[src/rtl/sdram_req_arbiter.sv]
// Round-robin arbiter sharing the single controller port among NUM_REQ requesters,
// with issue spacing, periodic refresh blackout and in-order read-response routing.
module sdram_req_arbiter #(
  parameter int unsigned NUM_REQ          = 4,
  parameter int unsigned PADDR_BITS       = 19,
  parameter int unsigned DATA_BITS        = 64,
  parameter int unsigned ISSUE_GAP        = 4,
  parameter int unsigned REFRESH_INTERVAL = 1024,
  parameter int unsigned REFRESH_CYCLES   = 16,
  parameter int unsigned RSP_DEPTH        = 8
) (
  input  logic                            clk_in,
  input  logic                            rst_N_in,
  input  logic [NUM_REQ-1:0]              req_valid_in,
  input  logic [NUM_REQ*PADDR_BITS-1:0]   req_addr_in,
  input  logic [NUM_REQ*DATA_BITS-1:0]    req_wdata_in,
  output logic [NUM_REQ-1:0]              req_ready_out,
  input  logic                            ctrl_ready_in,
  output logic                            ctrl_valid_out,
  output logic [PADDR_BITS-1:0]           ctrl_addr_out,
  output logic [DATA_BITS-1:0]            ctrl_wdata_out,
  input  logic                            ctrl_rvalid_in,
  input  logic [DATA_BITS-1:0]            ctrl_rdata_in,
  output logic [NUM_REQ-1:0]              rsp_valid_out,
  output logic [DATA_BITS-1:0]            rsp_data_out,
  output logic                            refresh_active_out,
  output logic [$clog2(NUM_REQ)-1:0]      grant_id_out,
  output logic                            rsp_err_out
);

  localparam int unsigned IDW  = $clog2(NUM_REQ);
  localparam int unsigned RCW  = $clog2(REFRESH_INTERVAL + 1);
  localparam int unsigned WMAX = (ISSUE_GAP > REFRESH_CYCLES) ? ISSUE_GAP : REFRESH_CYCLES;
  localparam int unsigned WCW  = $clog2(WMAX + 1);
  localparam int unsigned FAW  = $clog2(RSP_DEPTH);
  localparam int unsigned FCW  = FAW + 1;

  typedef enum logic [1:0] {S_IDLE, S_ISSUE, S_HOLD, S_REFRESH} state_t;

  state_t                 state_q, state_d;
  logic [IDW-1:0]         rr_ptr_q, rr_ptr_d;
  logic [WCW-1:0]         wait_q, wait_d;
  logic [RCW-1:0]         refcnt_q;
  logic                   refresh_due, refcnt_clr;
  logic [NUM_REQ-1:0]     elig;
  logic [IDW:0]           rr_idx;
  logic [IDW-1:0]         pick, gid_q, head;
  logic                   found, grant, push, pop;
  logic [PADDR_BITS-1:0]  sel_addr, addr_q;
  logic [DATA_BITS-1:0]   sel_wdata, wdata_q, rsp_data_q;
  logic [IDW-1:0]         fifo_q [RSP_DEPTH];
  logic [FAW-1:0]         wr_ptr_q, rd_ptr_q;
  logic [FCW-1:0]         fcnt_q;
  logic                   fifo_full, fifo_empty;
  logic [NUM_REQ-1:0]     rsp_valid_q, rsp_valid_d;
  logic                   err_q;

  assign fifo_full   = (fcnt_q == FCW'(RSP_DEPTH));
  assign fifo_empty  = (fcnt_q == '0);
  assign refresh_due = (refcnt_q == RCW'(REFRESH_INTERVAL));
  assign head        = fifo_q[rd_ptr_q];
  assign sel_addr    = req_addr_in[int'(pick)*PADDR_BITS +: PADDR_BITS];
  assign sel_wdata   = req_wdata_in[int'(pick)*DATA_BITS +: DATA_BITS];

  // A full ID FIFO masks reads only; writes need no response slot
  always_comb begin
    elig = '0;
    for (int i = 0; i < NUM_REQ; i++) begin
      elig[i] = req_valid_in[i] & (req_addr_in[i*PADDR_BITS + PADDR_BITS - 1] | ~fifo_full);
    end
  end

  // First eligible requester scanning from rr_ptr with wrap
  always_comb begin
    found  = 1'b0;
    pick   = '0;
    rr_idx = '0;
    for (int k = 0; k < NUM_REQ; k++) begin
      rr_idx = {1'b0, rr_ptr_q} + (IDW+1)'(k);
      if (rr_idx >= (IDW+1)'(NUM_REQ)) rr_idx = rr_idx - (IDW+1)'(NUM_REQ);
      if (!found && elig[rr_idx[IDW-1:0]]) begin
        found = 1'b1;
        pick  = rr_idx[IDW-1:0];
      end
    end
  end

  always_ff @(posedge clk_in or posedge rst_N_in) begin
    if (rst_N_in) begin
      state_q  <= S_IDLE;
      rr_ptr_q <= '0;
      wait_q   <= '0;
    end else begin
      state_q  <= state_d;
      rr_ptr_q <= rr_ptr_d;
      wait_q   <= wait_d;
    end
  end

  always_comb begin
    state_d       = state_q;
    rr_ptr_d      = rr_ptr_q;
    wait_d        = wait_q;
    grant         = 1'b0;
    refcnt_clr    = 1'b0;
    req_ready_out = '0;
    case (state_q)
      S_IDLE: begin
        if (refresh_due) begin
          state_d    = S_REFRESH;
          wait_d     = '0;
          refcnt_clr = 1'b1;
        end else if (found && ctrl_ready_in) begin
          grant               = 1'b1;
          req_ready_out[pick] = 1'b1;
          rr_ptr_d            = (pick == IDW'(NUM_REQ - 1)) ? '0 : pick + IDW'(1);
          state_d             = S_ISSUE;
        end
      end
      S_ISSUE: begin
        state_d = S_HOLD;
        wait_d  = '0;
      end
      S_HOLD: begin
        if (wait_q == WCW'(ISSUE_GAP - 1)) state_d = S_IDLE;
        else                               wait_d  = wait_q + WCW'(1);
      end
      S_REFRESH: begin
        if (wait_q == WCW'(REFRESH_CYCLES - 1)) state_d = S_IDLE;
        else                                    wait_d  = wait_q + WCW'(1);
      end
      default: state_d = S_IDLE;
    endcase
  end

  assign push = grant & ~sel_addr[PADDR_BITS-1];
  assign pop  = ctrl_rvalid_in & ~fifo_empty;

  always_comb begin
    rsp_valid_d = '0;
    if (pop) rsp_valid_d[head] = 1'b1;
  end

  // ID storage needs no reset: occupancy and pointers define validity
  always_ff @(posedge clk_in) begin
    if (push) fifo_q[wr_ptr_q] <= pick;
  end

  always_ff @(posedge clk_in or posedge rst_N_in) begin
    if (rst_N_in) begin
      refcnt_q    <= '0;
      addr_q      <= '0;
      wdata_q     <= '0;
      gid_q       <= '0;
      wr_ptr_q    <= '0;
      rd_ptr_q    <= '0;
      fcnt_q      <= '0;
      rsp_valid_q <= '0;
      rsp_data_q  <= '0;
      err_q       <= 1'b0;
    end else begin
      if (refcnt_clr)                               refcnt_q <= '0;
      else if (refcnt_q != RCW'(REFRESH_INTERVAL))  refcnt_q <= refcnt_q + RCW'(1);
      if (grant) begin
        addr_q  <= sel_addr;
        wdata_q <= sel_wdata;
        gid_q   <= pick;
      end
      if (push) wr_ptr_q <= wr_ptr_q + FAW'(1);
      if (pop)  rd_ptr_q <= rd_ptr_q + FAW'(1);
      case ({push, pop})
        2'b10:   fcnt_q <= fcnt_q + FCW'(1);
        2'b01:   fcnt_q <= fcnt_q - FCW'(1);
        default: fcnt_q <= fcnt_q;
      endcase
      rsp_valid_q <= rsp_valid_d;
      if (pop) rsp_data_q <= ctrl_rdata_in;
      if (ctrl_rvalid_in && fifo_empty) err_q <= 1'b1;
    end
  end

  assign ctrl_valid_out     = (state_q == S_ISSUE);
  assign refresh_active_out = (state_q == S_REFRESH);
  assign ctrl_addr_out      = addr_q;
  assign ctrl_wdata_out     = wdata_q;
  assign grant_id_out       = gid_q;
  assign rsp_valid_out      = rsp_valid_q;
  assign rsp_data_out       = rsp_data_q;
  assign rsp_err_out        = err_q;

endmodule

[config.mk]
export PLATFORM = ihp-sg13g2
export DESIGN_NAME = sdram_req_arbiter
export DESIGN_NICKNAME = d
export VERILOG_FILES = /design/src/rtl/sdram_req_arbiter.sv
export SDC_FILE = /design/constraint.sdc
export NUM_CORES = 1
export LEC_CHECK = 0
export BUFFER_PORTS_ARGS = -buffer_cell sg13g2_buf_2
export CAP_MARGIN = 15
export CORE_MARGIN = 17
export CORE_UTILIZATION = 30
export CTS_BUF_LIST = sg13g2_buf_16
export CTS_CLUSTER_DIAMETER = 80
export CTS_CLUSTER_SIZE = 8
export DETAILED_ROUTE_END_ITERATION = 8
export GPL_ROUTABILITY_DRIVEN = 1
export GPL_TIMING_DRIVEN = 0
export PLACE_DENSITY = 0.64
export SYNTH_ARGS = -nofsm -noshare
export SYNTH_HDL_FRONTEND = slang
export SYNTH_SLANG_ARGS = --single-unit
[constraint.sdc]
create_clock -name clk_in -period 8.72 [get_ports clk_in]
set_clock_uncertainty 0.2 [all_clocks]
set_input_delay 2.18 -clock clk_in [delete_from_list [all_inputs] [get_ports clk_in]]
set_output_delay 2.18 -clock clk_in [all_outputs]
set_load 0.02 [all_outputs]
After elaboration in Yosys (flattened, before gate mapping)
Memory sizes are Yosys's and may differ from the RTL's.
Cells that the tools add are included.
Widths: inputs -> output; s select.

storage, ports and cells
  bits in writable memories = 16
  flip-flop bits (word level) = 184
  memories kept = 1

operators by class
  add/subtract/negate cells = 14
  multipliers = 1
  magnitude comparators = 12
  reductions and logical operators = 17
  bitwise logic cells = 14
  shift-type cells = 2
  multiplexer cells = 48
  equality and inequality tests = 17

memories
  memory  depth  bits a word  rd ports  clocked after Yosys merged registers in  write ports  RTL line  source
  fifo_q  8      2            1         0                                        1            51        logic [IDW-1:0] fifo_q [RSP_DEPTH];

operators by type and width
  operator               number
  $shiftx 256x9->64      1
  $shiftx 76x8->19       1
  $mux 2                 13
  $mux 11                2
  $pmux 5 s4             1
  $lt 2x3->1 const B     6
  $mux 1                 17
  $mux 4                 4
  $mux 5                 3
  $add 11x1->11 const B  1
  $eq 11x11->1 const B   1
  $ne 11x11->1 const B   1
  $ge 3x3->1 const B     3
  $reduce_and 3->1       3
  $bmux 1 s2             4
  $eq 2x2->1 const B     4
  $ne 2x2->1 const B     4
  $pmux 2 s4             1
  $pmux 4 s2             1
  $sub 2x1->2 const B    4
  $logic_and 1x1->1      7
  $mul 2x5->7 const B    1
  $add 2x2->3 const B    2
  $add 3x1->3 const B    2
  other kinds (21)       38

Longest topological paths before layout
Gate-level depths: netlist (run 1).

  depth after elaboration = 23
  depth in mapped cells = 12
  depth with buffers taken out = 10

Least setup slack after synthesis (run 1)
OpenSTA, ideal clock, no wires.

  path kind = in2out
  start = in req_addr_in[18]
  end = out req_ready_out[1]
  required time = 6.340 ns
  path slack = 2.973 ns
  stages on the path = 8
  path buffers = 2
  data arrival time = 3.367 ns
  path through = nand3b_1 and2_1 mux2_1 a221oi_1 buf_2 buf_1 nor2b_1 and2_1

between the ends
  cells in the longest elaborated chain, start to end = 21
  elaborated cells between the ends (all ways) = 33
  those cells by class = order compare (2); mux (21); bitwise (2); reduce/logical (8)

RTL lines
  element                                                                RTL line  source
  start, declared                                                        15        input logic [NUM_REQ*PADDR_BITS-1:0] req_addr_in,
  $or 1x1->1 *                                                           69        elig[i] = req_valid_in[i] & (req_addr_in[i*PADDR_BITS + PADDR_BITS - 1] | ~fifo_full);
  $and 1x1->1 *                                                          69
  $bmux 1 s2                                                             81        if (!found && elig[rr_idx[IDW-1:0]]) begin
  $mux 1 (not written as such)                                           81
  $mux 1                                                                 81
  $logic_not 1->1                                                        81
  $logic_and 1x1->1                                                      81
  $mux 1                                                                 81
  [... 5 more ...]                                                       -
  $mux 2                                                                 81
  $lt 2x3->1 (not written as such) / $ge 2x1->1 (equally long branches)  115       req_ready_out[pick] = 1'b1;
  $logic_and 1x1->1 (not written as such)                                115
  $mux 1 (not written as such)                                           115
  $demux 1 s2                                                            115
  $mux 4 *                                                               113       end else if (found && ctrl_ready_in) begin
  $mux 4 *                                                               109       if (refresh_due) begin
  $mux 4 *                                                               107       case (state_q)
  end, declared                                                          17        output logic [NUM_REQ-1:0] req_ready_out,

Every way passes the cells marked *; elsewhere a longest branch is shown, timed or not. The select of a mux whose other input is x is not followed.

Worst setup path after layout (run 1)
  start = in req_addr_in[18]
  end = out req_ready_out[3]

The elaborated chain is that of the path after synthesis.

==> results.json, run 1 <==
{
  "hold_class": "register to register",
  "crit_fanout": 8,
  "maxCapViolCount": 0,
  "clock_sinks": 200,
  "cts-root-buf": "buf_16",
  "io_pins": 564,
  "clkTransAtPathRegs_ps": 20,
  "viasPerCell": 5.93,
  "r2r_start": "fcnt_q[0]",
  "reg2reg_to": "ctrl_wdata_out[6]",
  "synthDistinctLibCells": 34,
  "setup_tns_ps": 0,
  "grt_max_degree": 17,
  "clk_latency_ps": 290,
  "synth_cells": 665,
  "finalMaxSlewViolations": 0,
  "critPathCaptureType": "primary output",
  "netlist.area_leader.share": 0.534,
  "h-tree-depth": 5,
  "yosysTopAreaCell": "dfrbpq_1",
  "ant_nets": 0,
  "nets": 1768,
  "path_class": "primary input to primary output",
  "switching_share": 0.255,
  "netlist_area_um2": 18300,
  "dieArea_um2": 79100,
  "antenna_found_initial": 0,
  "hp-start": "rsp_err_out",
  "cp.required_ps": 6340,
  "synthTopCellsByCount": "dfrbpq_1 (200), mux2_1 (167), mux4_1 (87), buf_1 (34), nand2_1 (19)",
  "grt_first_pass_wirelength_um": 78100,
  "holdBufCountCts": 0,
  "setup_viol_count_final": 0,
  "tightest_slew_ps": 520,
  "io_buffers": 562,
  "start_util": 0.307,
  "yosysWarningCount": 1,
  "hold-path-cell-count": 1,
  "p_sw_uw": 1150,
  "wl_um": 55900,
  "avgSynthCellArea_um2": 27.6,
  "cts_buffer_depth": 3,
  "p_comb_frac": 0.329,
  "cts_buffers": 49,
  "crit_arrival_ps": 4260,
  "drtIter0Drc": 269,
  "pwr-share-seq": 0.414,
  "tritoncts": "built",
  "grt_pass1_vias": 9452,
  "r2r_cells": 13,
  "overflow": 0,
  "relSlewSlack": 0.793,
  "num_rows": 64,
  "min_period_ps": 6640,
  "fmaxAchievable_mhz": 151,
  "total_power_uw": 4520,
  "synth-seq-cells": 200,
  "synth.most_common_cell": "dfrbpq_1",
  "num-fill-cells": 3440,
  "drt_pass1_iterations": 6,
  "power_density_nw_per_um2": 172,
  "core_um2": 59700,
  "rsz0062_at_grt": "no",
  "finalWeightedCongestion": 0.663,
  "ys_seq_area_frac": 0.534,
  "insertedDiodeCount": 0,
  "finalCritPeriodShare": 0.762,
  "post-place-cells": 1313,
  "p_leak_uw": 2.31,
  "wl_per_cell_um": 40.8,
  "ys_top_cells_by_area": "dfrbpq_1 (53%), mux4_1 (18%), mux2_1 (17%)",
  "status": "finished, violations left",
  "finalHoldViolations": 0,
  "track_usage": 0.0894,
  "fin_cells": 1370,
  "start_kind": "primary input",
  "drv_fanout": 1,
  "cts_setup_buffers": 0,
  "hpwl_um": 47400,
  "die_h_um": 281,
  "reg2reg_slack_ps": 5540,
  "hold_end": "rsp_err_out",
  "drive_above_1_share": 0.468,
  "post_cts_resized": 0,
  "violations": "max-fanout violations",
  "internal-power_uw": 3370,
  "drcViolationCount": 0,
  "synth_flop_cell": "dfrbpq_1",
  "die_x_um": 281,
  "pwr-share-clk": 0.257,
  "n_tap_cell": 0,
  "num_vias": 8120,
  "area_delta_synth_final_pct": 43.6,
  "peakVddDrop_v": 0.00502
}
-- power groups by stage --
stage / combinational (uW) / sequential [uW] / clock (uW)
after floorplan: 799 / 2040 / 0
after global placement: 1460 / 1890 / 0
after detailed placement: 1510 / 1880 / 0
after CTS: 1510 / 1880 / 1170
after global routing: 1590 / 1900 / 1210
final: 1490 / 1870 / 1160
-- sequential cells by signal, indices dropped and copies added, names as in the netlist, 4 cells and up --
| register | cells |
|---|---|
| refcnt_q | 11 |
| fifo_q | 16 |
| rsp_data_out | 64 |
| wait_q | 5 |
| ctrl_addr_out | 19 |
| rsp_valid_out | 4 |
| ctrl_wdata_out | 64 |
| fcnt_q | 4 |
-- worst max path at each step --
stage / from / endpoint / slack [ps] / cells after the start
final: req_addr_in[18] / req_ready_out[3] / 2080 / 13
after global routing: req_addr_in[18] / req_ready_out[3] / 1810 / 13
after CTS: req_addr_in[18] / req_ready_out[3] / 1980 / 13
after detailed placement: req_addr_in[18] / req_ready_out[3] / 1990 / 13
after global placement: rst_N_in / ctrl_wdata_out[45] / 1570 / 2
after floorplan: req_addr_in[18] / req_ready_out[1] / 2970 / 8
-- through the flow --
stage          cell area (um^2)  hold slack, ps   util  worst slack [ps]
2_1_floorplan             18400            70.4      -              2970
3_3_place_gp              23500            71.5  0.394              1570
3_5_place_dp              24100            83.2  0.403              1990
4_1_cts                   26300            89.6  0.441              1980
5_1_grt                   26300            97.3  0.441              1810
6_report                  26300            86.5  0.441              2080
-- cell families after synthesis --
| kind of cell | share of synthesized area |
|---|---|
| AO/OA/AOI/OAI | 0.0153 |
| XOR/XNOR | 0.0166 |
| buffers and inverters | 0.0372 |
| flip-flops | 0.534 |
| multiplexers | 0.347 |
| other | 0.000396 |
| AND/OR/NAND/NOR | 0.0490 |
-- layout make-up --
| class | count | area (um^2) | area share |
|---|---|---|---|
| Sequential cell | 200 | 9800 | 0.372 |
| Multi-Input combinational cell | 396 | 7850 | 0.298 |
| Timing Repair Buffer | 633 | 5610 | 0.213 |
| Clock buffer | 49 | 2220 | 0.0844 |
| Buffer | 54 | 604 | 0.0230 |
| Tie cell | 16 | 116 | 0.00441 |
| Inverter | 14 | 78.0 | 0.00296 |
| Clock inverter | 8 | 43.5 | 0.00165 |
-- critical path, stage by stage --
cell and delay (ps):
buf_2 60, nand3b_1 180, a22oi_1 120, o21ai_1 90
a21oi_1 90, buf_1 160, buf_1 280, buf_1 180
buf_1 250, buf_1 190, buf_1 230, and2_1 140
buf_2 110
-- layer usage --
layer	wire, um	global-route usage
Metal5	0	0
Metal3	29500	0.170
Metal2	25400	0.188
Metal4	973	0.000703
-- cell usage in the layout (no fill, tap or decap), types with 2 or more instances in the layout --
cell type	n
inv_1	21
o21ai_1	11
a21oi_1	9
nor4_2	6
and2_1	10
nor2b_1	5
dfrbpq_1	200
buf_1	105
buf_2	570
nor4_1	5
nor3_1	8
nand3b_1	4
a22oi_1	2
nand2b_1	5
buf_4	7
nand4_1	4
tiehi	16
buf_16	52
nor2_1	12
buf_8	2
nand2_1	19
a21o_1	5
xor2_1	5
nand3_1	10
xnor2_1	16
mux4_1	87
mux2_1	167
(Power assumes the default switching activity.)
==> inputs of run 2 (changes only) <==
--- a/config.mk
+++ b/config.mk
@@ -5,6 +5,7 @@
 export SDC_FILE = /design/constraint.sdc
 export NUM_CORES = 1
 export LEC_CHECK = 0
+export ABC_AREA = 1
 export BUFFER_PORTS_ARGS = -buffer_cell sg13g2_buf_2
 export CAP_MARGIN = 15
 export CORE_MARGIN = 17
==> constraint.sdc (replaced) <==
create_clock -name clk_in -period 6.8 [get_ports clk_in]
set_clock_uncertainty 0.2 [all_clocks]
set_input_delay 1.7 -clock clk_in [delete_from_list [all_inputs] [get_ports clk_in]]
set_output_delay 1.7 -clock clk_in [all_outputs]
set_load 0.02 [all_outputs]
==> results.json, run 2 <==
{
  "wl_um": 68500,
  "yosysTopAreaCell": "dfrbpq_1",
  "crit_fanout": 8,
  "pwr-share-clk": 0.235,
  "pwr-share-seq": 0.358,
  "clkTransAtPathRegs_ps": 20,
  "cp.required_ps": 4900,
  "cp-startpoint": "req_addr_in[75]",
  "finalWeightedCongestion": 0.543,
  "n_tap_cell": 0,
  "nets": 2164,
  "die_x_um": 279,
  "cts_setup_buffers": 0,
  "grtUsagemetal3": 0.178,
  "metal2_usage": 0.269,
  "synth.most_common_cell": "dfrbpq_1",
  "start_kind": "primary input",
  "tritoncts": "built",
  "finalHoldViolations": 0,
  "viasPerCell": 6.11,
  "num-fill-cells": 3596,
  "grt_first_pass_wirelength_um": 93800,
  "avgSynthCellArea_um2": 17.4,
  "fmaxAchievable_mhz": 169,
  "rsz0062_at_grt": "no",
  "setup_viol_count_final": 0,
  "layout_commonest_cell": "buf_2",
  "min_period_ps": 5920,
  "antenna_found_initial": 0,
  "hp-start": "refcnt_q[0]",
  "fin_area_um2": 26200,
  "grt_max_degree": 17,
  "fin_cells": 1766,
  "ys_seq_area_frac": 0.544,
  "io_pins": 564,
  "total_power_uw": 6360,
  "critPathCaptureType": "primary output",
  "setup_tns_ps": 0,
  "clock_sinks": 200,
  "post_cts_resized": 0,
  "tightest_slew_ps": 364,
  "die_h_um": 279,
  "dieArea_um2": 77800,
  "track_usage": 0.111,
  "io_buffers": 563,
  "power_density_nw_per_um2": 243,
  "start_util": 0.305,
  "finalCritPeriodShare": 0.870,
  "r2r_start": "fcnt_q[0]",
  "violations": "max-fanout violations",
  "grt-busiest-layer": "Metal2",
  "netlist_area_um2": 18000,
  "p_sw_uw": 2290,
  "relSlewSlack": 0.855,
  "worst_hold_slack_ps": 61.9,
  "num_vias": 10800,
  "globalRoutemetal4Util": 0.00415,
  "cts_buffers": 49,
  "yosysWarningCount": 1,
  "path_class": "primary input to primary output",
  "drtIter0Drc": 708,
  "place_area_um2": 23900,
  "layout_common_cells": "buf_2 (566), dfrbpq_1 (200), buf_1 (164), inv_1 (131), a21oi_1 (111)",
  "synth_cells": 1035,
  "ant_nets": 0,
  "hold_class": "register to register",
  "h-tree-depth": 5,
  "drt_pass1_iterations": 4,
  "grt_pass1_vias": 11200,
  "synth-seq-cells": 200,
  "switching_share": 0.360,
  "finalMaxSlewViolations": 0,
  "peakVddDrop_v": 0.00499,
  "p_comb_frac": 0.408,
  "cts_buffer_depth": 3,
  "synth_flop_cell": "dfrbpq_1",
  "synthTopCellsByCount": "dfrbpq_1 (200), inv_1 (123), a21oi_1 (111), nor2b_1 (89), a221oi_1 (84)",
  "drcViolationCount": 0,
  "ys_top_cells_by_area": "dfrbpq_1 (54%), a221oi_1 (6.8%), mux2_1 (6.5%)",
  "clk_latency_ps": 290,
  "area_delta_synth_final_pct": 45.4,
  "hpwl_um": 57600,
  "crit_arrival_ps": 4020,
  "internal-power_uw": 4070,
  "netlist.area_leader.share": 0.544,
  "post-place-cells": 1708,
  "holdBufCountCts": 0,
  "insertedDiodeCount": 0,
  "cts-root-buf": "buf_16",
  "drive_above_1_share": 0.362,
  "p_leak_uw": 2.25,
  "wl_per_cell_um": 38.8,
  "core_um2": 59100,
  "status": "finished, violations left",
  "maxCapViolCount": 0,
  "num_rows": 64,
  "drv_fanout": 1,
  "overflow": 0,
  "synthDistinctLibCells": 29
}
[run 2: changes by cell type after synthesis, moves of 81 or more]
cell / before / now
inv_1: 13 / 123
mux2_1: 167 / 64
a21oi_1: 9 / 111
mux4_1: 87 / 0
nor2b_1: 5 / 89
a221oi_1: 1 / 84
a22oi_1: 2 / 83
[run 2: per-stage QoR]
stage                     setup slack, ps  utilization
final                                 884        0.443
after global routing                  637        0.443
after CTS                             867        0.443
after detailed placement              876        0.404
after global placement               60.5        0.393
after floorplan                      1570            -
[run 2: path summary, 6_finish.rpt]
path | endpoint | slack, ps | cells after the start
max in group asynchronous | ctrl_wdata_out[8] | 3760 | 7
min reg2reg | refcnt_q[0] | 60 | 1
max reg2reg | ctrl_wdata_out[2] | 3680 | 19
min | refcnt_q[0] | 60 | 1
max | req_ready_out[1] | 880 | 21
min in group asynchronous | grant_id_out[1] | 1810 | 4
[run 2: layer usage]
| layer | wire, um | part of all wire |
|---|---|---|
| Metal4 | 2690 | 0.039 |
| Metal5 | 286 | 0.0042 |
| Metal3 | 30200 | 0.44 |
| Metal2 | 35300 | 0.52 |
[run 2: final cells by class]
class / instances / area [um^2] / share of cell area
Timing Repair Buffer: 659 / 5800 / 0.222
Sequential cell: 200 / 9800 / 0.374
Clock inverter: 8 / 43.5 / 0.00166
Clock buffer: 49 / 2220 / 0.0849
Tie cell: 16 / 116 / 0.00444
Inverter: 123 / 670 / 0.0256
Multi-Input combinational cell: 636 / 6930 / 0.265
Buffer: 75 / 597 / 0.0228
[run 2: cell families (layout without fill, tap and decap cells)]
| logic type | count (synthesis) | in the layout | share of synthesized area |
|---|---|---|---|
| multiplexers | 64 | 64 | 0.0645 |
| buffers and inverters | 198 | 914 | 0.0704 |
| AO/OA/AOI/OAI | 300 | 300 | 0.185 |
| XOR/XNOR | 14 | 14 | 0.0113 |
| flip-flops | 200 | 200 | 0.544 |
| AND/OR/NAND/NOR | 258 | 258 | 0.124 |
| other | 1 | 16 | 0.000403 |
[run 2: power groups by stage]
stage,clock [uW],sequential [uW],combinational (uW)
finish,1490,2280,2590
global route,1550,2310,2860
CTS,1500,2280,2610
detailed placement,0,2280,2600
global placement,0,2300,2410
floorplan,0,2470,1180
[run 2: critical path: stages]
cell and delay [ps]:
buf_2 60, inv_1 70, nand4_1 210, nand2_1 80, nand2_1 60, nand2_1 70
nand2_2 80, nor2_1 60, nand2_1 50, nand3_1 40, nand2_1 60, buf_4 80
buf_1 140, nor2_1 180, buf_2 170, buf_1 250, buf_1 170, buf_1 220
nand2_1 120, inv_1 50, buf_2 110
==> inputs of run 3 (changes only) <==
--- a/config.mk
+++ b/config.mk
@@ -16,6 +16,7 @@
 export DETAILED_ROUTE_END_ITERATION = 8
 export GPL_ROUTABILITY_DRIVEN = 1
 export GPL_TIMING_DRIVEN = 0
+export MAX_ROUTING_LAYER = Metal4
 export PLACE_DENSITY = 0.64
 export SYNTH_ARGS = -nofsm -noshare
 export SYNTH_HDL_FRONTEND = slang
==> results.json, run 3 (synthesis gave the netlist of run 2 again) <==
{
  "status": "finished, violations left",
  "violations": "max-fanout violations",
  "p_leak_uw": 2.25,
  "hpwl_um": 57600,
  "nets": 2164,
  "wl_metal4_um": 2900,
  "reg2reg_slack_ps": 3680,
  "clock_sinks": 200,
  "insertedDiodeCount": 0,
  "r2r_cells": 19,
  "setup_tns_ps": 0,
  "num_vias": 10800,
  "setup_viol_count_final": 0,
  "layout_common_cells": "buf_2 (566), dfrbpq_1 (200), buf_1 (164), inv_1 (131), a21oi_1 (111)",
  "crit_arrival_ps": 4020,
  "power_density_nw_per_um2": 243,
  "grt_pass1_vias": 11300,
  "cp-startpoint": "req_addr_in[37]",
  "track_usage": 0.153,
  "holdBufCountCts": 0,
  "critPathCaptureType": "primary output",
  "relSlewSlack": 0.852,
  "start_kind": "primary input",
  "die_x_um": 279,
  "path_class": "primary input to primary output",
  "viasPerCell": 6.14,
  "wl_um": 68500,
  "peakVddDrop_v": 0.00504,
  "overflow": 0,
  "finalCritPeriodShare": 0.871,
  "min_period_ps": 5920,
  "io_pins": 564,
  "area_delta_synth_final_pct": 45.4,
  "io_buffers": 563,
  "hold_class": "register to register",
  "cp.required_ps": 4900,
  "num_rows": 64,
  "drv_fanout": 1,
  "core_um2": 59100,
  "metal3_length_um": 30500,
  "endpoint": "req_ready_out[1]",
  "n_tap_cell": 0,
  "reg2reg_to": "ctrl_wdata_out[2]",
  "fin_cells": 1766,
  "wl_per_cell_um": 38.8,
  "clkTransAtPathRegs_ps": 20,
  "tightest_slew_ps": 372,
  "tritoncts": "built",
  "cts_setup_buffers": 0,
  "grt_first_pass_wirelength_um": 94000,
  "drcViolationCount": 0,
  "layout_commonest_cell": "buf_2",
  "drive_above_1_share": 0.362,
  "fmaxAchievable_mhz": 169,
  "dieArea_um2": 77800,
  "cts_buffer_depth": 3,
  "wl_metal2_um": 35100,
  "post-place-cells": 1708,
  "finalHoldViolations": 0,
  "maxCapViolCount": 0,
  "ant_nets": 0,
  "drt_pass1_iterations": 5,
  "grt_max_degree": 17,
  "clk_latency_ps": 290,
  "rsz0062_at_grt": "no",
  "post_cts_resized": 0,
  "finalMaxSlewViolations": 0,
  "drtIter0Drc": 763,
  "cts_buffers": 49,
  "finalWeightedCongestion": 0.685,
  "start_util": 0.305,
  "antenna_found_initial": 0,
  "crit_fanout": 8,
  "cts-root-buf": "buf_16",
  "h-tree-depth": 5,
  "r2r_start": "rr_ptr_q[0]",
  "die_h_um": 279
}
## run 3: cell counts in the layout (fill, tap and decap cells not counted)
No cell type changed its count.
## run 3: report_power, final
part           switching (uW)  internal [uW]
combinational            1720            882
clock                     444           1050
sequential                139           2140
total                    2300           4070
## run 3: worst min-delay path by stage
| stage | slack [ps] | end | from | cells past startpoint |
|---|---|---|---|---|
| floorplan | 40 | refcnt_q[0] | refcnt_q[0] | 1 |
| global placement | 50 | refcnt_q[0] | refcnt_q[0] | 1 |
| detailed placement | 60 | refcnt_q[0] | refcnt_q[0] | 1 |
| CTS | 60 | refcnt_q[0] | refcnt_q[0] | 1 |
| global route | 90 | refcnt_q[0] | refcnt_q[0] | 1 |
| finish | 60 | refcnt_q[0] | refcnt_q[0] | 1 |
## run 3: worst max-delay path, stage by stage
cell and delay [ps]:
buf_2 70, inv_1 60, nand4_1 220, nand3_1 120, nand3_1 100, nand2_1 80, nand2_1 60, nand3_1 40
nand2_1 60, buf_4 80, buf_1 140, nor2_1 180, buf_2 170, buf_1 260, buf_1 170, buf_1 230
nand2_1 120, inv_1 50, buf_2 110
## run 3: layer usage
metal,part of all wire,vias to the layer above,track usage
Metal1,-,5257,-
Metal4,0.042,0,0.00410
Metal3,0.45,350,0.179
Metal2,0.51,5238,0.270
Metal5,0,-,-
## run 3: final cells by class
cell class                      instances  area, um^2
Buffer                                 75         597
Clock buffer                           49        2220
Clock inverter                          8        43.5
Fill cell                            3596       32900
Inverter                              123         670
Multi-Input combinational cell        636        6930
Sequential cell                       200        9800
Tie cell                               16         116
Timing Repair Buffer                  659        5800
## run 3: per-stage QoR
step                      hold slack [ps]  power (uW)  cell area, um^2  setup slack, ps  utilization
after floorplan                      40.0        3650            18100             1570            -
after global placement               51.2        4710            23200             60.5        0.393
after detailed placement             58.4        4880            23900              876        0.404
after CTS                            64.5        6390            26200              867        0.443
after global routing                 85.6        6720            26200              637        0.443
final                                61.8        6370            26200              876        0.443
